[src/rtl/uart_tx_scheduler.sv]
// uart_tx_scheduler
// Shares one UART transmitter among NUM_REQ byte sources. A round-robin
// arbiter accepts one byte at a time and appends an optional parity bit as
// the MSB. It then strobes the transmitter load. Further grants are held off
// until the transmitter's busy flag has risen and fallen again, or until busy
// fails to rise within BUSY_TIMEOUT cycles. A free-running baud tick paces
// the transmitter.
//
// Ports:
//   clk          system clock, rising edge
//   reset_n      synchronous active-low reset
//   req_valid    per-requester byte available
//   req_data     requester i byte at [i*DATA_WIDTH +: DATA_WIDTH]
//   req_ready    one-hot accept strobe (combinational, IDLE only)
//   tx_enable    one-cycle load strobe to the transmitter
//   tx_data      {parity, data}, held from load until the next grant
//   tx_busy      transmitter busy flag
//   baud_tick    one-cycle pulse every CLKS_PER_BIT cycles
//   grant_id     index of the last/current granted requester
//   active       high whenever a byte is in flight
//   timeout_err  one-cycle pulse when busy never rose after a load
module uart_tx_scheduler #(
  parameter int NUM_REQ        = 4,
  parameter int DATA_WIDTH     = 8,
  parameter int PARITY_ENABLED = 1,
  parameter int PARITY_ODD     = 0,
  parameter int CLKS_PER_BIT   = 16,
  parameter int BUSY_TIMEOUT   = 4
) (
  input  logic                                 clk,
  input  logic                                 reset_n,
  input  logic [NUM_REQ-1:0]                   req_valid,
  input  logic [NUM_REQ*DATA_WIDTH-1:0]        req_data,
  output logic [NUM_REQ-1:0]                   req_ready,
  output logic                                 tx_enable,
  output logic [DATA_WIDTH+PARITY_ENABLED-1:0] tx_data,
  input  logic                                 tx_busy,
  output logic                                 baud_tick,
  output logic [$clog2(NUM_REQ)-1:0]           grant_id,
  output logic                                 active,
  output logic                                 timeout_err
);

  localparam int TX_W   = DATA_WIDTH + PARITY_ENABLED;
  localparam int GID_W  = $clog2(NUM_REQ);
  localparam int TMO_W  = $clog2(BUSY_TIMEOUT);
  localparam int BAUD_W = $clog2(CLKS_PER_BIT);

  typedef enum logic [1:0] {IDLE, LOAD, WAIT_BUSY, WAIT_DONE} state_t;

  state_t            state;
  logic [GID_W-1:0]  winner;
  logic [GID_W-1:0]  cand;
  logic              any_valid;
  logic [DATA_WIDTH-1:0] win_data;
  logic [TX_W-1:0]   frame;
  logic [TMO_W-1:0]  busy_cnt;
  logic [BAUD_W-1:0] baud_cnt;

  function automatic logic parity_bit(input logic [DATA_WIDTH-1:0] d);
    return (PARITY_ODD != 0) ? ~^d : ^d;
  endfunction

  // Round-robin search starting just after the previous grant; the first
  // valid requester found in that order wins.
  always_comb begin
    winner    = grant_id;
    cand      = grant_id;
    any_valid = 1'b0;
    for (int k = 1; k <= NUM_REQ; k++) begin
      cand = GID_W'((int'(grant_id) + k) % NUM_REQ);
      if (!any_valid && req_valid[cand]) begin
        winner    = cand;
        any_valid = 1'b1;
      end
    end
    win_data  = req_data[int'(winner)*DATA_WIDTH +: DATA_WIDTH];
    req_ready = '0;
    // Gated by reset_n so no accept is signalled while reset is applied.
    if (state == IDLE && reset_n && any_valid)
      req_ready[winner] = 1'b1;
  end

  if (PARITY_ENABLED != 0) begin : g_parity
    assign frame = {parity_bit(win_data), win_data};
  end else begin : g_no_parity
    assign frame = win_data;
  end

  always_ff @(posedge clk) begin
    if (!reset_n) begin
      state       <= IDLE;
      tx_enable   <= 1'b0;
      tx_data     <= '0;
      grant_id    <= GID_W'(NUM_REQ - 1);
      active      <= 1'b0;
      timeout_err <= 1'b0;
      busy_cnt    <= '0;
    end else begin
      tx_enable   <= 1'b0;
      timeout_err <= 1'b0;
      case (state)
        IDLE: begin
          if (any_valid) begin
            tx_data   <= frame;
            grant_id  <= winner;
            tx_enable <= 1'b1;
            active    <= 1'b1;
            state     <= LOAD;
          end
        end
        LOAD: begin
          busy_cnt <= '0;
          state    <= WAIT_BUSY;
        end
        WAIT_BUSY: begin
          if (tx_busy) begin
            state <= WAIT_DONE;
          end else if (busy_cnt == TMO_W'(BUSY_TIMEOUT - 1)) begin
            // busy has been low for BUSY_TIMEOUT sampled cycles
            timeout_err <= 1'b1;
            active      <= 1'b0;
            state       <= IDLE;
          end else begin
            busy_cnt <= busy_cnt + 1'b1;
          end
        end
        WAIT_DONE: begin
          if (!tx_busy) begin
            active <= 1'b0;
            state  <= IDLE;
          end
        end
        default: begin
          active <= 1'b0;
          state  <= IDLE;
        end
      endcase
    end
  end

  // Free-running baud counter, independent of the scheduler state.
  always_ff @(posedge clk) begin
    if (!reset_n)
      baud_cnt <= '0;
    else if (baud_cnt == BAUD_W'(CLKS_PER_BIT - 1))
      baud_cnt <= '0;
    else
      baud_cnt <= baud_cnt + 1'b1;
  end

  assign baud_tick = (baud_cnt == BAUD_W'(CLKS_PER_BIT - 1));

endmodule
[config.mk]
export PLATFORM = ihp-sg13g2
export DESIGN_NAME = uart_tx_scheduler
export DESIGN_NICKNAME = d
export VERILOG_FILES = /design/src/rtl/uart_tx_scheduler.sv
export SDC_FILE = /design/constraint.sdc
export NUM_CORES = 1
export LEC_CHECK = 0
export ABC_AREA = 1
export ABC_CLOCK_PERIOD_IN_PS = 2800
export CAP_MARGIN = 10
export CORE_MARGIN = 24
export CORE_UTILIZATION = 40
export DETAILED_ROUTE_END_ITERATION = 10
export DONT_BUFFER_PORTS = 1
export REMOVE_ABC_BUFFERS = 1
export SLEW_MARGIN = 20
export SYNTH_ARGS = -nofsm -noshare
export SYNTH_HDL_FRONTEND = slang
export SYNTH_SLANG_ARGS = --single-unit
[constraint.sdc]
create_clock -name clk -period 2.8 [get_ports clk]
set_clock_uncertainty 0.15 [all_clocks]
set_input_delay 0.7 -clock clk [delete_from_list [all_inputs] [get_ports clk]]
set_output_delay 0.7 -clock clk [all_outputs]
set_load 0.05 [all_outputs]
[ihp-sg13g2_excerpts/config.mk]
# From ihp-sg13g2/config.mk (excerpt)
# A value set with ?= is a default, which the design's own settings replace.
export DONT_USE_CELLS += \
sg13g2_lgcp_1 \
sg13g2_sighold \
sg13g2_slgcp_1 \
sg13g2_dfrbp_2
export IO_PLACER_V ?= Metal2
export IO_PLACER_H ?= Metal3
export MIN_ROUTING_LAYER    ?= Metal2
export MAX_ROUTING_LAYER    ?= Metal5
[ihp-sg13g2_excerpts/tech.lef]
# From ihp-sg13g2/lef/sg13g2_tech.lef (excerpt)
LAYER Metal2
  TYPE ROUTING ;
  DIRECTION VERTICAL ;
  PITCH 0.48 ;
  WIDTH 0.20 ;
END Metal2
LAYER Metal3
  TYPE ROUTING ;
  DIRECTION HORIZONTAL ;
  PITCH 0.42 ;
  WIDTH 0.20 ;
END Metal3
LAYER Metal4
  TYPE ROUTING ;
  DIRECTION VERTICAL ;
  PITCH 0.48 ;
  WIDTH 0.20 ;
END Metal4
LAYER Metal5
  TYPE ROUTING ;
  DIRECTION HORIZONTAL ;
  PITCH 0.42 ;
  WIDTH 0.20 ;
END Metal5
# From ihp-sg13g2/lef/sg13g2_stdcell.lef (excerpt)
SITE CoreSite
  CLASS CORE ;
  SIZE 0.48 BY 3.78 ;
END CoreSite
[ihp-sg13g2_excerpts/setRC.tcl]
# From ihp-sg13g2/setRC.tcl (excerpt)
# kohm/um and pF/um, for estimates until the routed wires are extracted.
set_layer_rc -layer Metal2 -resistance 2.53519E-03 -capacitance 1.69121E-04
set_layer_rc -layer Metal3 -resistance 1.54329E-03 -capacitance 1.82832E-04
set_layer_rc -layer Metal4 -resistance 6.31424E-04 -capacitance 1.66454E-04
set_layer_rc -layer Metal5 -resistance 6.84051E-04 -capacitance 8.57431E-05
set_wire_rc -signal -resistance 2.07259E-03 -capacitance 1.73072E-04
set_wire_rc -clock -resistance 2.48603E-03 -capacitance 1.44812E-04
[ihp-sg13g2_excerpts/cells.lib]
/* An excerpt, not the whole library; the values are those that the flow read. It holds, for a
   selection of cell families, the type with the most total area after synthesis of run 1. Some
   cells of the worst setup path after layout of run 1 are included. Some of that path's arcs have
   their delay table, in full. Further tables are examples, with their first few index points only.
   Other cells, attributes and tables are omitted. */
/* ihp-sg13g2/lib/sg13g2_stdcell_typ_1p20V_25C.lib */
library (sg13g2_stdcell_typ_1p20V_25C) {
  delay_model : table_lookup;
  capacitive_load_unit (1,pf);
  leakage_power_unit : "1pW";
  time_unit : "1ns";
  voltage_unit : "1V";
  input_threshold_pct_fall : 50;
  input_threshold_pct_rise : 50;
  nom_temperature : 25;
  nom_voltage : 1.2;
  output_threshold_pct_fall : 50;
  output_threshold_pct_rise : 50;
  slew_lower_threshold_pct_fall : 20;
  slew_lower_threshold_pct_rise : 20;
  slew_upper_threshold_pct_fall : 80;
  slew_upper_threshold_pct_rise : 80;
  operating_conditions (sg13g2_stdcell_typ_1p20V_25C) {
    process : 1;
    temperature : 25;
    voltage : 1.2;
  }
  lu_table_template (TIMING_DELAY_7x7ds1) {
    variable_1 : input_net_transition;
    variable_2 : total_output_net_capacitance;
  }
  power_lut_template (passive_POWER_7x1ds1) {
    variable_1 : input_transition_time;
  }
  cell (sg13g2_buf_8) {
    area : 23.5872;
    pin (X) {
      direction : "output";
      function : "A";
      max_capacitance : 2.4;
      timing () {
        related_pin : "A";
        timing_sense : positive_unate;
        timing_type : combinational;
        cell_rise (TIMING_DELAY_7x7ds1) {
          index_1 ("0.0186, 0.0966, 0.174, 0.3294, 0.6408, 1.263, 2.5074");
          index_2 ("0.001, 0.1872, 0.312, 0.5184, 0.864, 1.44, 2.4");
          values ( \
            "0.0558704, 0.128711, 0.172578, 0.244419, 0.365035, 0.565099, 0.898737", \
            "0.0936785, 0.167695, 0.211413, 0.283443, 0.403843, 0.604508, 0.938082", \
            "0.118276, 0.194256, 0.23788, 0.309986, 0.430223, 0.630608, 0.964049", \
            "0.153844, 0.234287, 0.277558, 0.348997, 0.468887, 0.668695, 1.00243", \
            "0.202884, 0.292883, 0.335451, 0.406911, 0.526009, 0.725633, 1.05896", \
            "0.269509, 0.377137, 0.419155, 0.489546, 0.608051, 0.806617, 1.13888", \
            "0.359444, 0.487487, 0.536873, 0.606497, 0.725066, 0.923544, 1.25452" \
          );
        }
      }
    }
    pin (A) {
      direction : "input";
      capacitance : 0.00856578;
      rise_capacitance : 0.00870885;
      fall_capacitance : 0.00842272;
    }
  }
  cell (sg13g2_dfrbpq_1) {
    area : 48.9888;
    cell_leakage_power : 510.516;
    pin (Q) {
      direction : "output";
      function : "IQ";
      max_capacitance : 0.3;
    }
    pin (CLK) {
      direction : "input";
      capacitance : 0.00276968;
      rise_capacitance : 0.00296935;
      fall_capacitance : 0.00253673;
      internal_power () {
        rise_power (passive_POWER_7x1ds1) {
          index_1 ("0.0186, 0.0966, 0.174");
          values ( \
            "0.0110468, 0.0106605, 0.0106869" \
          );
        }
      }
    }
    pin (D) {
      direction : "input";
      capacitance : 0.00141962;
      rise_capacitance : 0.00140953;
      fall_capacitance : 0.00142972;
    }
    pin (RESET_B) {
      direction : "input";
      capacitance : 0.00508666;
      rise_capacitance : 0.00509659;
      fall_capacitance : 0.00507838;
    }
    ff (IQ,IQN) {
      clear : "RESET_B'";
      clocked_on : "CLK";
      next_state : "D";
    }
  }
  cell (sg13g2_nand2_1) {
    area : 7.2576;
    cell_leakage_power : 81.2456;
    pin (Y) {
      direction : "output";
      function : "!(A*B)";
      max_capacitance : 0.3;
    }
    pin (A) {
      direction : "input";
      capacitance : 0.00288593;
      rise_capacitance : 0.00292764;
      fall_capacitance : 0.00284422;
    }
    pin (B) {
      direction : "input";
      capacitance : 0.00297812;
      rise_capacitance : 0.00309603;
      fall_capacitance : 0.0028602;
    }
  }
  cell (sg13g2_nand3_1) {
    area : 9.072;
    pin (Y) {
      direction : "output";
      function : "!(A*B*C)";
      max_capacitance : 0.3;
      timing () {
        related_pin : "A";
        timing_sense : negative_unate;
        timing_type : combinational;
        cell_rise (TIMING_DELAY_7x7ds1) {
          index_1 ("0.0186, 0.0966, 0.174, 0.3294, 0.6408, 1.263, 2.5074");
          index_2 ("0.001, 0.0234, 0.039, 0.0648, 0.108, 0.18, 0.3");
          values ( \
            "0.0256186, 0.0893872, 0.132626, 0.204086, 0.323584, 0.523091, 0.854981", \
            "0.0492942, 0.132368, 0.176997, 0.248766, 0.368561, 0.568178, 0.900278", \
            "0.0610425, 0.166523, 0.216295, 0.290763, 0.410918, 0.610094, 0.942383", \
            "0.0764684, 0.219743, 0.282208, 0.3685, 0.496372, 0.6983, 1.03041", \
            "0.093772, 0.296743, 0.380926, 0.493789, 0.64748, 0.868578, 1.20932", \
            "0.109851, 0.394886, 0.516224, 0.669968, 0.874703, 1.14801, 1.53438", \
            "0.116703, 0.512206, 0.685813, 0.909425, 1.19502, 1.56868, 2.06045" \
          );
        }
      }
    }
    pin (A) {
      direction : "input";
      capacitance : 0.00287977;
      rise_capacitance : 0.00291574;
      fall_capacitance : 0.0028438;
    }
    pin (B) {
      direction : "input";
      capacitance : 0.00300949;
      rise_capacitance : 0.00311491;
      fall_capacitance : 0.00290407;
    }
    pin (C) {
      direction : "input";
      capacitance : 0.00297917;
      rise_capacitance : 0.00310025;
      fall_capacitance : 0.00285809;
    }
  }
  cell (sg13g2_nor2_1) {
    area : 7.2576;
    cell_leakage_power : 82.9235;
    pin (Y) {
      direction : "output";
      function : "!(A+B)";
      max_capacitance : 0.3;
    }
    pin (A) {
      direction : "input";
      capacitance : 0.00304068;
      rise_capacitance : 0.00301218;
      fall_capacitance : 0.00306918;
    }
    pin (B) {
      direction : "input";
      capacitance : 0.00291906;
      rise_capacitance : 0.00299277;
      fall_capacitance : 0.00284534;
    }
  }
  cell (sg13g2_nor3_2) {
    area : 16.3296;
    pin (Y) {
      direction : "output";
      function : "!(A+B+C)";
      max_capacitance : 0.6;
      timing () {
        related_pin : "B";
        timing_sense : negative_unate;
        timing_type : combinational;
        cell_fall (TIMING_DELAY_7x7ds1) {
          index_1 ("0.0186, 0.0966, 0.174, 0.3294, 0.6408, 1.263, 2.5074");
          index_2 ("0.001, 0.0468, 0.078, 0.1296, 0.216, 0.36, 0.6");
          values ( \
            "0.0259962, 0.0790378, 0.113762, 0.17102, 0.266748, 0.426286, 0.691721", \
            "0.0530125, 0.125909, 0.163097, 0.221231, 0.31699, 0.476251, 0.741871", \
            "0.0680966, 0.161696, 0.204908, 0.267986, 0.366034, 0.525532, 0.790942", \
            "0.0881933, 0.215769, 0.270692, 0.346734, 0.456017, 0.622074, 0.888127", \
            "0.114491, 0.29494, 0.369911, 0.469664, 0.605966, 0.797728, 1.08146", \
            "0.145572, 0.404709, 0.511301, 0.648765, 0.833928, 1.07817, 1.41653", \
            "0.178473, 0.542892, 0.699736, 0.90064, 1.15677, 1.49532, 1.93762" \
          );
        }
      }
    }
    pin (A) {
      direction : "input";
      capacitance : 0.00575969;
      rise_capacitance : 0.00569391;
      fall_capacitance : 0.00582547;
    }
    pin (B) {
      direction : "input";
      capacitance : 0.0057518;
      rise_capacitance : 0.00575015;
      fall_capacitance : 0.00575344;
    }
    pin (C) {
      direction : "input";
      capacitance : 0.00557185;
      rise_capacitance : 0.00574315;
      fall_capacitance : 0.00540054;
    }
  }
  cell (sg13g2_xnor2_1) {
    area : 14.5152;
    cell_leakage_power : 194.767;
    pin (Y) {
      direction : "output";
      function : "!(A^B)";
      max_capacitance : 0.3;
    }
    pin (A) {
      direction : "input";
      capacitance : 0.00562179;
      rise_capacitance : 0.00565498;
      fall_capacitance : 0.0055886;
    }
    pin (B) {
      direction : "input";
      capacitance : 0.00508831;
      rise_capacitance : 0.00510961;
      fall_capacitance : 0.00506701;
    }
  }
}
* The excerpt's cells in the synthesized netlist of run 1
** Instances and area
- dfrbpq_1 :: count 22, area of all instances 1077.8 µm²
- nand2_1 :: count 86, area of all instances 624.2 µm²
- nor2_1 :: count 29, area of all instances 210.5 µm²
- xnor2_1 :: count 9, area of all instances 130.6 µm²
- nand3_1 :: count 13, area of all instances 117.9 µm²
- nor3_2 :: count 1, area of all instances 16.3 µm²
- other types (19) :: count 104, area of all instances 965.2 µm²
- total :: count 264, area of all instances 3142.5 µm²

* Slew, load and delay along the final worst setup path of run 1
Extracted parasitics: loads include the wires, and delays are computed at the effective capacitance, not at the whole load.
** Start of the path
- Path type :: input-to-output
- Arrival at the input port :: 0.7000 ns
** Arc by arc
- nor2_1 :: pins B -> Y, transitions fall -> rise, wire delay to the input 0.0001 ns, input slew 0.0001 ns, fanout 2, output load 0.0109 pF, arc delay 0.0870 ns
- nor3_2 :: pins B -> Y, transitions rise -> fall, wire delay to the input 0.0001 ns, input slew 0.1187 ns, fanout 2, output load 0.0084 pF, arc delay 0.0700 ns
- nor2_1 :: pins A -> Y, transitions fall -> rise, wire delay to the input 0.0001 ns, input slew 0.0548 ns, fanout 2, output load 0.0113 pF, arc delay 0.1146 ns
- a21oi_2 :: pins A1 -> Y, transitions rise -> fall, wire delay to the input 0.0001 ns, input slew 0.1102 ns, fanout 3, output load 0.0175 pF, arc delay 0.1082 ns
- nand3_1 :: pins A -> Y, transitions fall -> rise, wire delay to the input 0.0000 ns, input slew 0.0794 ns, fanout 2, output load 0.0066 pF, arc delay 0.0639 ns
- nand2_1 :: pins A -> Y, transitions rise -> fall, wire delay to the input 0.0000 ns, input slew 0.0509 ns, fanout 2, output load 0.0066 pF, arc delay 0.0650 ns
- nor2_1 :: pins B -> Y, transitions fall -> rise, wire delay to the input 0.0000 ns, input slew 0.0556 ns, fanout 2, output load 0.0074 pF, arc delay 0.0857 ns
- inv_1 :: pins A -> Y, transitions rise -> fall, wire delay to the input 0.0001 ns, input slew 0.0817 ns, fanout 2, output load 0.0065 pF, arc delay 0.0539 ns
- nor2_1 :: pins B -> Y, transitions fall -> rise, wire delay to the input 0.0000 ns, input slew 0.0368 ns, fanout 2, output load 0.0069 pF, arc delay 0.0766 ns
- inv_1 :: pins A -> Y, transitions rise -> fall, wire delay to the input 0.0001 ns, input slew 0.0753 ns, fanout 4, output load 0.0207 pF, arc delay 0.0965 ns
- nor2_1 :: pins B -> Y, transitions fall -> rise, wire delay to the input 0.0002 ns, input slew 0.0818 ns, fanout 1, output load 0.0107 pF, arc delay 0.1158 ns
- buf_8 :: pins A -> X, transitions rise -> rise, wire delay to the input 0.0001 ns, input slew 0.1110 ns, fanout 1, output load 0.0550 pF, arc delay 0.1194 ns
** At the end point
- Arrival time :: 1.7585 ns
- Required time :: 1.9500 ns
- Setup slack :: 0.1915 ns

==> metrics.txt, run 1 <==
routed len/inst=about 21 microns; via/cell ratio=5.27; CTS buffer count=5; Hold Path Depth=1; hold slack=0.123 ns; Pins Over Slew Limit=0; Unique masters post-synth=25; Max Cap Viol=0; Data arrival, critical path=around 1.8 ns; initial antenna violation count=0; Remaining DRCs=0; Period minus WS final=2.61 ns; Max Freq=0.383 GHz; Mapped Area=0.00314 sq mm; Non-Filler Instances=304; post-CTS sizing=0; 1st-iter DRT viols=64; max-fanout violation count=0; RSZ-0062 raised after global routing=no; most frequent cell after synthesis=nand2_1; TritonCTS clock tree=done; post-layout util=47.5%; I/O pin total=58; min-delay src=baud_cnt[0]; Max Buffers Root-to-Sink=2; Ys Warns=1; GRT Util Overall=4.98%; Hold-fix buffers, CTS=0; vias in the first global route=1620; status=finished clean; top post-synthesis cells by area=dfrbpq_1 34%, nand2_1 20%, nor2_1 6.7%, nor2_2 4.2%, xnor2_1 4.2%; WS Path Type=in -> out; Max FO, Critical Path=4; first-pass GRT wire length=10100 microns; endpoints failing hold=0; H-tree depth=2; Worst setup EP type=output port; wirelength, routed=6450 microns; worst hold-check path type=reg -> reg; clk slew on worst S/H paths=0.04 ns; FF-to-FF path depth=20; Vias=1601; largest net degree at the start of global routing=13; Commonest cells post-synth=86 x nand2_1, 29 x nor2_1, 22 x dfrbpq_1, 21 x inv_1; ratio of cells with drive above 1 in the final layout=10.9%; R2R Setup Slk=0.44 ns; Antenna Cells=0; FP Rows=22; Port Buffers=0; clock sinks=22; Die Area=roughly 0.019 sq mm; busiest layer in global routing=Metal2; CP max-delay cell=nor2_1; Area growth, synth to finish=11.1%; Post-CTS Setup Bufs=0; leading area contributor after synthesis=dfrbpq_1; GR Layer Usage Metal4=0%; GPL Wtd Cong=0.565; Max transition margin=80.7%; setup violators final=0; Slew @ Worst Pin=0.484 ns; Seq/Total Area, Yosys=34.3%; CTS Root Cell=buf_4; CP peak stage delay=around 0.12 ns; tap cells=0; worst r2r src=grant_id[0]; syn avg cell area=11.9 sq um; worst skew pair latency=0.19 ns; Mapped Cells=264; ys flop type=dfrbpq_1; drt pass-1 iters=4; Yosys top cell area share=roughly a third; Worst Hold Endpoint=baud_cnt[0]; die height=137 microns; startpoint types=primary input; Metal2 usage=11.8%; cell chain of the critical path=nor2_1 > nor3_2 > nor2_1 > a21oi_2 > nand3_1 > nand2_1 > nor2_1 > inv_1 > nor2_1 > inv_1 > nor2_1 > buf_8; Synth Register Bits=22; CORE AREA=approximately 0.0073 sq mm; critical path's most frequent cell=nor2_1; total congestion overflow=0; NumNets Final=between 300 and 400; fin crit share=between 90 and 100%; GRT Metal3 Usage=8.51%; CP startpoint=req_valid[2]; Worst Path Required=1.95 ns; antenna viol nets, final=0; critical register-to-register path endpoint=tx_data[8]; DP HPWL=5580 microns; Die Wd=137 microns; Initial Utilization=42.8%; post-placement cell count=297
[per-stage QoR]
| stage | TNS (ns) | worst slack (ns) | cell area, sq um |
|---|---|---|---|
| finish | 0 | 0.192 | 3490 |
| global route | 0 | 0.0171 | 3490 |
| CTS | 0 | 0.169 | 3490 |
| detailed placement | 0 | 0.175 | 3410 |
| global placement | 0 | 0.170 | 3410 |
| floorplan | -1.19 | -0.298 | 3200 |
[layer usage]
layer,routed length [microns],vias up
Metal5,0,-
Metal3,3070,15
Metal1,-,902
Metal4,56,0
Metal2,3330,684
[sequential cells by signal (all words and copies together) (netlist names)]
register / cells
busy_cnt: 2
active: 1
tx_data: 9
tx_enable: 1
grant_id: 2
state: 2
timeout_err: 1
baud_cnt: 4
[placed cells by master (no fill, tap or decap), types with 7 or more instances in the layout]
cell type	count
buf_1	15
xnor2_1	9
nor2b_1	14
nor2_2	12
nand3_1	13
nor2_1	29
nor3_1	7
a21oi_1	14
inv_1	23
nand2_2	8
dfrbpq_1	22
tiehi	22
o21ai_1	11
nand2_1	86
[area by class of cell]
class,count,area [sq um]
multi-input cells,212,1830
clock buffers,5,72.6
clock inverters,2,10.9
fillers,477,3850
flip-flops and latches,22,1080
inverters,22,132
repair buffers,19,203
tie cells,22,160
[cells by family after synthesis]
| logic type | share of synthesized area (%) |
|---|---|
| compound gates | 8.43 |
| flops | 34.3 |
| xor+xnor | 5.08 |
| buf+inv | 7.10 |
| simple gates | 44.9 |
| other cells | 0.231 |
[worst max-delay path by stage]
stage	slack [ns]	end	cells past startpoint
after floorplan	-0.30	req_ready[0]	11
final	0.19	req_ready[1]	12
after detailed placement	0.18	req_ready[1]	12
after CTS	0.17	req_ready[1]	12
after global routing	0.02	req_ready[1]	12
after global placement	0.17	tx_data[8]	21
[critical path: cells and delay by family]
family	cells	cell delay [ns]
simple gates	8	0.69
buf+inv	3	0.27
compound gates	1	0.11
Power of run 1 is left out: the tool's default activity adds up to more than one toggle a clock period on the data nets, which glitch-free logic cannot reach.
==> inputs of run 2 (changes only) <==
--- a/config.mk
+++ b/config.mk
@@ -12,6 +12,7 @@
 export CORE_UTILIZATION = 40
 export DETAILED_ROUTE_END_ITERATION = 10
 export DONT_BUFFER_PORTS = 1
+export PLACE_DENSITY = 0.53
 export REMOVE_ABC_BUFFERS = 1
 export SLEW_MARGIN = 20
 export SYNTH_ARGS = -nofsm -noshare
==> run 2 against run 1 <==
Compared with the run above: count of clock-buffer cells in the layout unchanged; sequential cell count stayed put; die area stayed put; core utilization is 0.099 points higher; non-clock buffer count up 1; setup slack worse by 0.035 ns.
==> metrics.txt, run 2 (synthesis results as in run 1) <==
setup violators final=0 (unchanged); max-fanout violation count=0 (unchanged); antenna viol nets, final=0 (unchanged); routed len/inst=21.8 microns (+2.9%); TritonCTS clock tree=done; DP HPWL=5760 microns (+3.2%); status=finished clean; first-pass GRT wire length=10600 microns (+4.5%); vias in the first global route=1676 (+3.5%); Period minus WS final=2.64 ns (+0.0347 ns); post-placement cell count=298 (+0.34%); drt pass-1 iters=4 (unchanged); CTS Root Cell=buf_4; H-tree depth=2 (unchanged); die height=137 microns (unchanged); Final Cell Area=0.00350 sq mm (+0.21%); # fillers=472 (-1.0%); Area growth, synth to finish=11.3%; Non-Filler Instances=305 (+0.33%); endpoints failing hold=0 (unchanged); Slew @ Worst Pin=0.478 ns (-0.00525 ns); worst r2r src=grant_id[0]; startpoint types=primary input; Worst Path Required=1.95 ns (about the same); biggest regs=tx_data (9), baud_cnt (4); NumNets Final=344 (+0.29%); FP Rows=22 (unchanged); Worst setup EP type=output port; GPL Wtd Cong=0.548 (-3.0%); Die Area=0.0187 sq mm (unchanged); Max Cap Viol=0 (unchanged); worst hold-check path type=reg -> reg; CORE AREA=0.00734 sq mm (unchanged); largest net degree at the start of global routing=13 (unchanged); min-delay src=baud_cnt[0]; via/cell ratio=5.14 (-2.4%); wirelength, routed=6660 microns (+3.3%); Max Buffers Root-to-Sink=2 (unchanged); Initial Utilization=42.8% (unchanged); clock sinks=22 (unchanged); Largest Register=tx_data; GRT Util Overall=5.18% (+0.19 points); Max transition margin=80.9% (+0.21 points); Pins Over Slew Limit=0 (unchanged); worst skew pair latency=0.18 ns (about the same); Largest register FFs=9 (unchanged); 1st-iter DRT viols=123 (+92%); ratio of cells with drive above 1 in the final layout=10.8% (-0.036 points); Hold-fix buffers, CTS=0 (unchanged); Max Freq=0.378 GHz (-1.3%); Max FO, Critical Path=4 (unchanged); fin crit share=94.4% (+1.2 points); R2R Setup Slk=0.45 ns (about the same); I/O pin total=58 (unchanged); Data arrival, critical path=1.79 ns (+0.03 ns); clk slew on worst S/H paths=0.04 ns (about the same); WS Path Type=in -> out; post-CTS sizing=0 (unchanged); most common cell after layout, fill and taps aside=nand2_1; CTS buffer count=5 (unchanged); Port Buffers=0 (unchanged); RSZ-0062 raised after global routing=no; dpl cell area=0.00341 sq mm (+0.21%); initial antenna violation count=0 (unchanged); Die Wd=137 microns (unchanged); total congestion overflow=0 (unchanged); most frequent cells in the layout=86 x nand2_1, 29 x nor2_1, 23 x inv_1; Remaining DRCs=0 (unchanged); CP startpoint=req_valid[2]; Vias=1568 (-2.1%); tap cells=0 (unchanged); post-layout util=47.6% (+0.099 points); Post-CTS Setup Bufs=0 (unchanged); Antenna Cells=0 (unchanged)
## run 2: cell types whose count changed in the layout (fill, tap and decap cells not counted), sizes merged
cell	before	now
buf	24	25
## run 2: layer usage
metal	vias up	wire length, microns	global-route usage, %
Metal5	-	0	0
Metal4	0	84	0.177
Metal3	10	2980	8.38
Metal2	657	3600	12.7
Metal1	901	-	-
## run 2: critical path, cell delays in order
cell and delay [ns]:
nor2_1 0.08, nor3_2 0.07, nor2_1 0.11, a21oi_2 0.11, nand3_1 0.07, nand2_1 0.07
nor2_1 0.10, inv_1 0.06, nor2_1 0.09, inv_1 0.11, nor2_1 0.11, buf_8 0.12
## run 2: cell type report
| class | count | area [sq um] | area share, % |
|---|---|---|---|
| clock buffers | 5 | 72.6 | 2.07 |
| clock inverters | 2 | 10.9 | 0.311 |
| inverters | 22 | 132 | 3.79 |
| multi-input cells | 212 | 1830 | 52.4 |
| flip-flops and latches | 22 | 1080 | 30.8 |
| tie cells | 22 | 160 | 4.56 |
| repair buffers | 20 | 210 | 6.02 |
## run 2: metrics by stage
step	setup TNS, ns	worst slack (ns)	hold slack, ns
2_1_floorplan	-1.19	-0.298	0.0956
4_1_cts	0	0.148	0.130
3_3_place_gp	0	0.140	0.113
6_report	0	0.157	0.122
3_5_place_dp	0	0.157	0.117
5_1_grt	0	0.0138	0.145
## run 2: final timing paths
kind                                endpoint  cells after the start
worst min register to register   baud_cnt[0]                      1
worst max-delay path            req_ready[2]                     12
worst max register to register    tx_data[8]                     16
worst min-delay path             baud_cnt[0]                      1
Power of run 2 is left out for the same reason.
==> inputs of run 3 (changes only) <==
--- a/config.mk
+++ b/config.mk
@@ -8,6 +8,7 @@
 export ABC_AREA = 1
 export ABC_CLOCK_PERIOD_IN_PS = 2800
 export CAP_MARGIN = 10
+export CORE_ASPECT_RATIO = 1.75
 export CORE_MARGIN = 24
 export CORE_UTILIZATION = 40
 export DETAILED_ROUTE_END_ITERATION = 10
==> run 3 against run 2 <==
Compared with the run above: global-route usage grew 0.30 points; count of clock-buffer cells in the layout is the same; highest routed layer unchanged; register-to-register slack gained 0.03 ns; worst hold slack gained 0.0041 ns; sequential cell count is the same; sequential share of layout area shrank 0.11 points; first-iteration DRC count shrank 41%; critical path depth is the same.
==> metrics.txt, run 3 (synthesis results as in run 1) <==
status=finished clean; clock sinks=22 (unchanged); Worst setup EP type=output port; GRT Util Overall=5.47% (+0.30 points); setup violators final=0 (unchanged); most frequent cells in the layout=86 x nand2_1, 28 x nor2_1, 22 x inv_1, 22 x dfrbpq_1, 22 x tiehi; Antenna Cells=0 (unchanged); CTS buffer count=5 (unchanged); pre-CTS setup slack=0.137 ns (-0.0200 ns); I/O pin total=58 (unchanged); CTS Root Cell=buf_4; biggest regs=tx_data (9), baud_cnt (4); Period minus WS final=2.58 ns (-0.0617 ns); Data arrival, critical path=1.73 ns (-0.06 ns); max-fanout violation count=0 (unchanged); worst hold-check path type=reg -> reg; Slew @ Worst Pin=0.475 ns (-0.00390 ns); Area growth, synth to finish=11.7%; TritonCTS clock tree=done; DRT Metal2 WL=4180 microns (+16%); Max Cap Viol=0 (unchanged); initial antenna violation count=0 (unchanged); Worst Path Required=1.95 ns (about the same); CORE AREA=0.00757 sq mm (+3.0%); via/cell ratio=5.32 (+3.4%); Die Wd=115 microns (-16%); Initial Utilization=41.5% (-1.3 points); routed len/inst=23.3 microns (+6.7%); NumNets Final=345 (+0.29%); hold slack=0.126 ns (+0.00413 ns); Max FO, Critical Path=4 (unchanged); Port Buffers=0 (unchanged); Vias=1627 (+3.8%); post-placement cell count=299 (+0.34%); Max Freq=0.387 GHz (+2.4%); total congestion overflow=0 (unchanged); most common cell after layout, fill and taps aside=nand2_1; fin crit share=92.2% (-2.2 points); tap cells=0 (unchanged); endpoints failing hold=0 (unchanged); first-pass GRT wire length=11000 microns (+3.7%); Max Buffers Root-to-Sink=2 (unchanged); DP HPWL=6190 microns (+7.5%); Non-Filler Instances=306 (+0.33%); Top Metal Used=Metal4; Max transition margin=81.1% (+0.16 points); startpoint types=primary input; Remaining DRCs=0 (unchanged); worst skew pair latency=0.19 ns (about the same); final worst slack=0.218 ns (+0.0617 ns); routed length on Metal3=2830 microns (-5.0%); post-layout util=46.4% (-1.2 points); Pins Over Slew Limit=0 (unchanged); R2R Setup Slk=0.48 ns (+0.03 ns); ratio of cells with drive above 1 in the final layout=11.4% (+0.62 points); largest net degree at the start of global routing=13 (unchanged); Largest register FFs=9 (unchanged); antenna viol nets, final=0 (unchanged); vias in the first global route=1647 (-1.7%); Largest Register=tx_data; Metal4 WL=113 microns (+35%); RSZ-0062 raised after global routing=no; clk slew on worst S/H paths=0.04 ns (about the same); wirelength, routed=7130 microns (+7.0%); drt pass-1 iters=4 (unchanged); 1st-iter DRT viols=72 (-41%); die height=165 microns (+21%); WS Path Type=in -> out; GPL Wtd Cong=0.546 (-0.33%); Die Area=0.0190 sq mm (+1.8%); FP Rows=30 (+36%); # fillers=521 (+10%); H-tree depth=2 (unchanged)
run 3: critical path: stages:
cell and delay (ns):
nor2_1 0.08, nor3_2 0.08, nor2_2 0.10, a21oi_2 0.09
nand3_1 0.08, nand2_1 0.07, nor2_1 0.08, inv_1 0.05
nor2_1 0.09, inv_2 0.08, nor2_1 0.11, buf_8 0.12
run 3: what timing repair did:
item / 4_1_cts / 5_1_grt
setup endpoints to repair: 0 / 4
hold endpoints to repair: 0 / 0
resized for setup: 0 / 2
setup buffers: 0 / 0
hold buffers: 0 / 0
run 3: area by class of cell:
type                            count  area, sq um  share of cell area [%]
Multi-Input combinational cell    212         1840                    52.4
Tie cell                           22          160                    4.55
Sequential cell                    22         1080                    30.7
Clock buffer                        5         72.6                    2.07
Inverter                           22          134                    3.82
Timing Repair Buffer               21          218                    6.20
Clock inverter                      2         10.9                   0.310
run 3: routing by layer:
metal,vias to the layer above,track usage (%)
Metal1,903,-
Metal2,710,15.4
Metal3,14,7.45
Metal4,0,0
Metal5,-,0
run 3: metrics by stage:
stage / TNS [ns] / area [sq um]
after floorplan: -1.19 / 3200
after global placement: 0 / 3420
after detailed placement: 0 / 3420
after CTS: 0 / 3510
after global routing: 0 / 3510
final: 0 / 3510
run 3: worst paths after layout:
| kind | from | end | cells after the start |
|---|---|---|---|
| hold reg to reg | baud_cnt[0] | baud_cnt[0] | 1 |
| hold / removal | baud_cnt[0] | baud_cnt[0] | 1 |
| setup / recovery | req_valid[2] | req_ready[2] | 12 |
| setup reg to reg | grant_id[0] | tx_data[8] | 19 |
Power of run 3 is left out for the same reason.
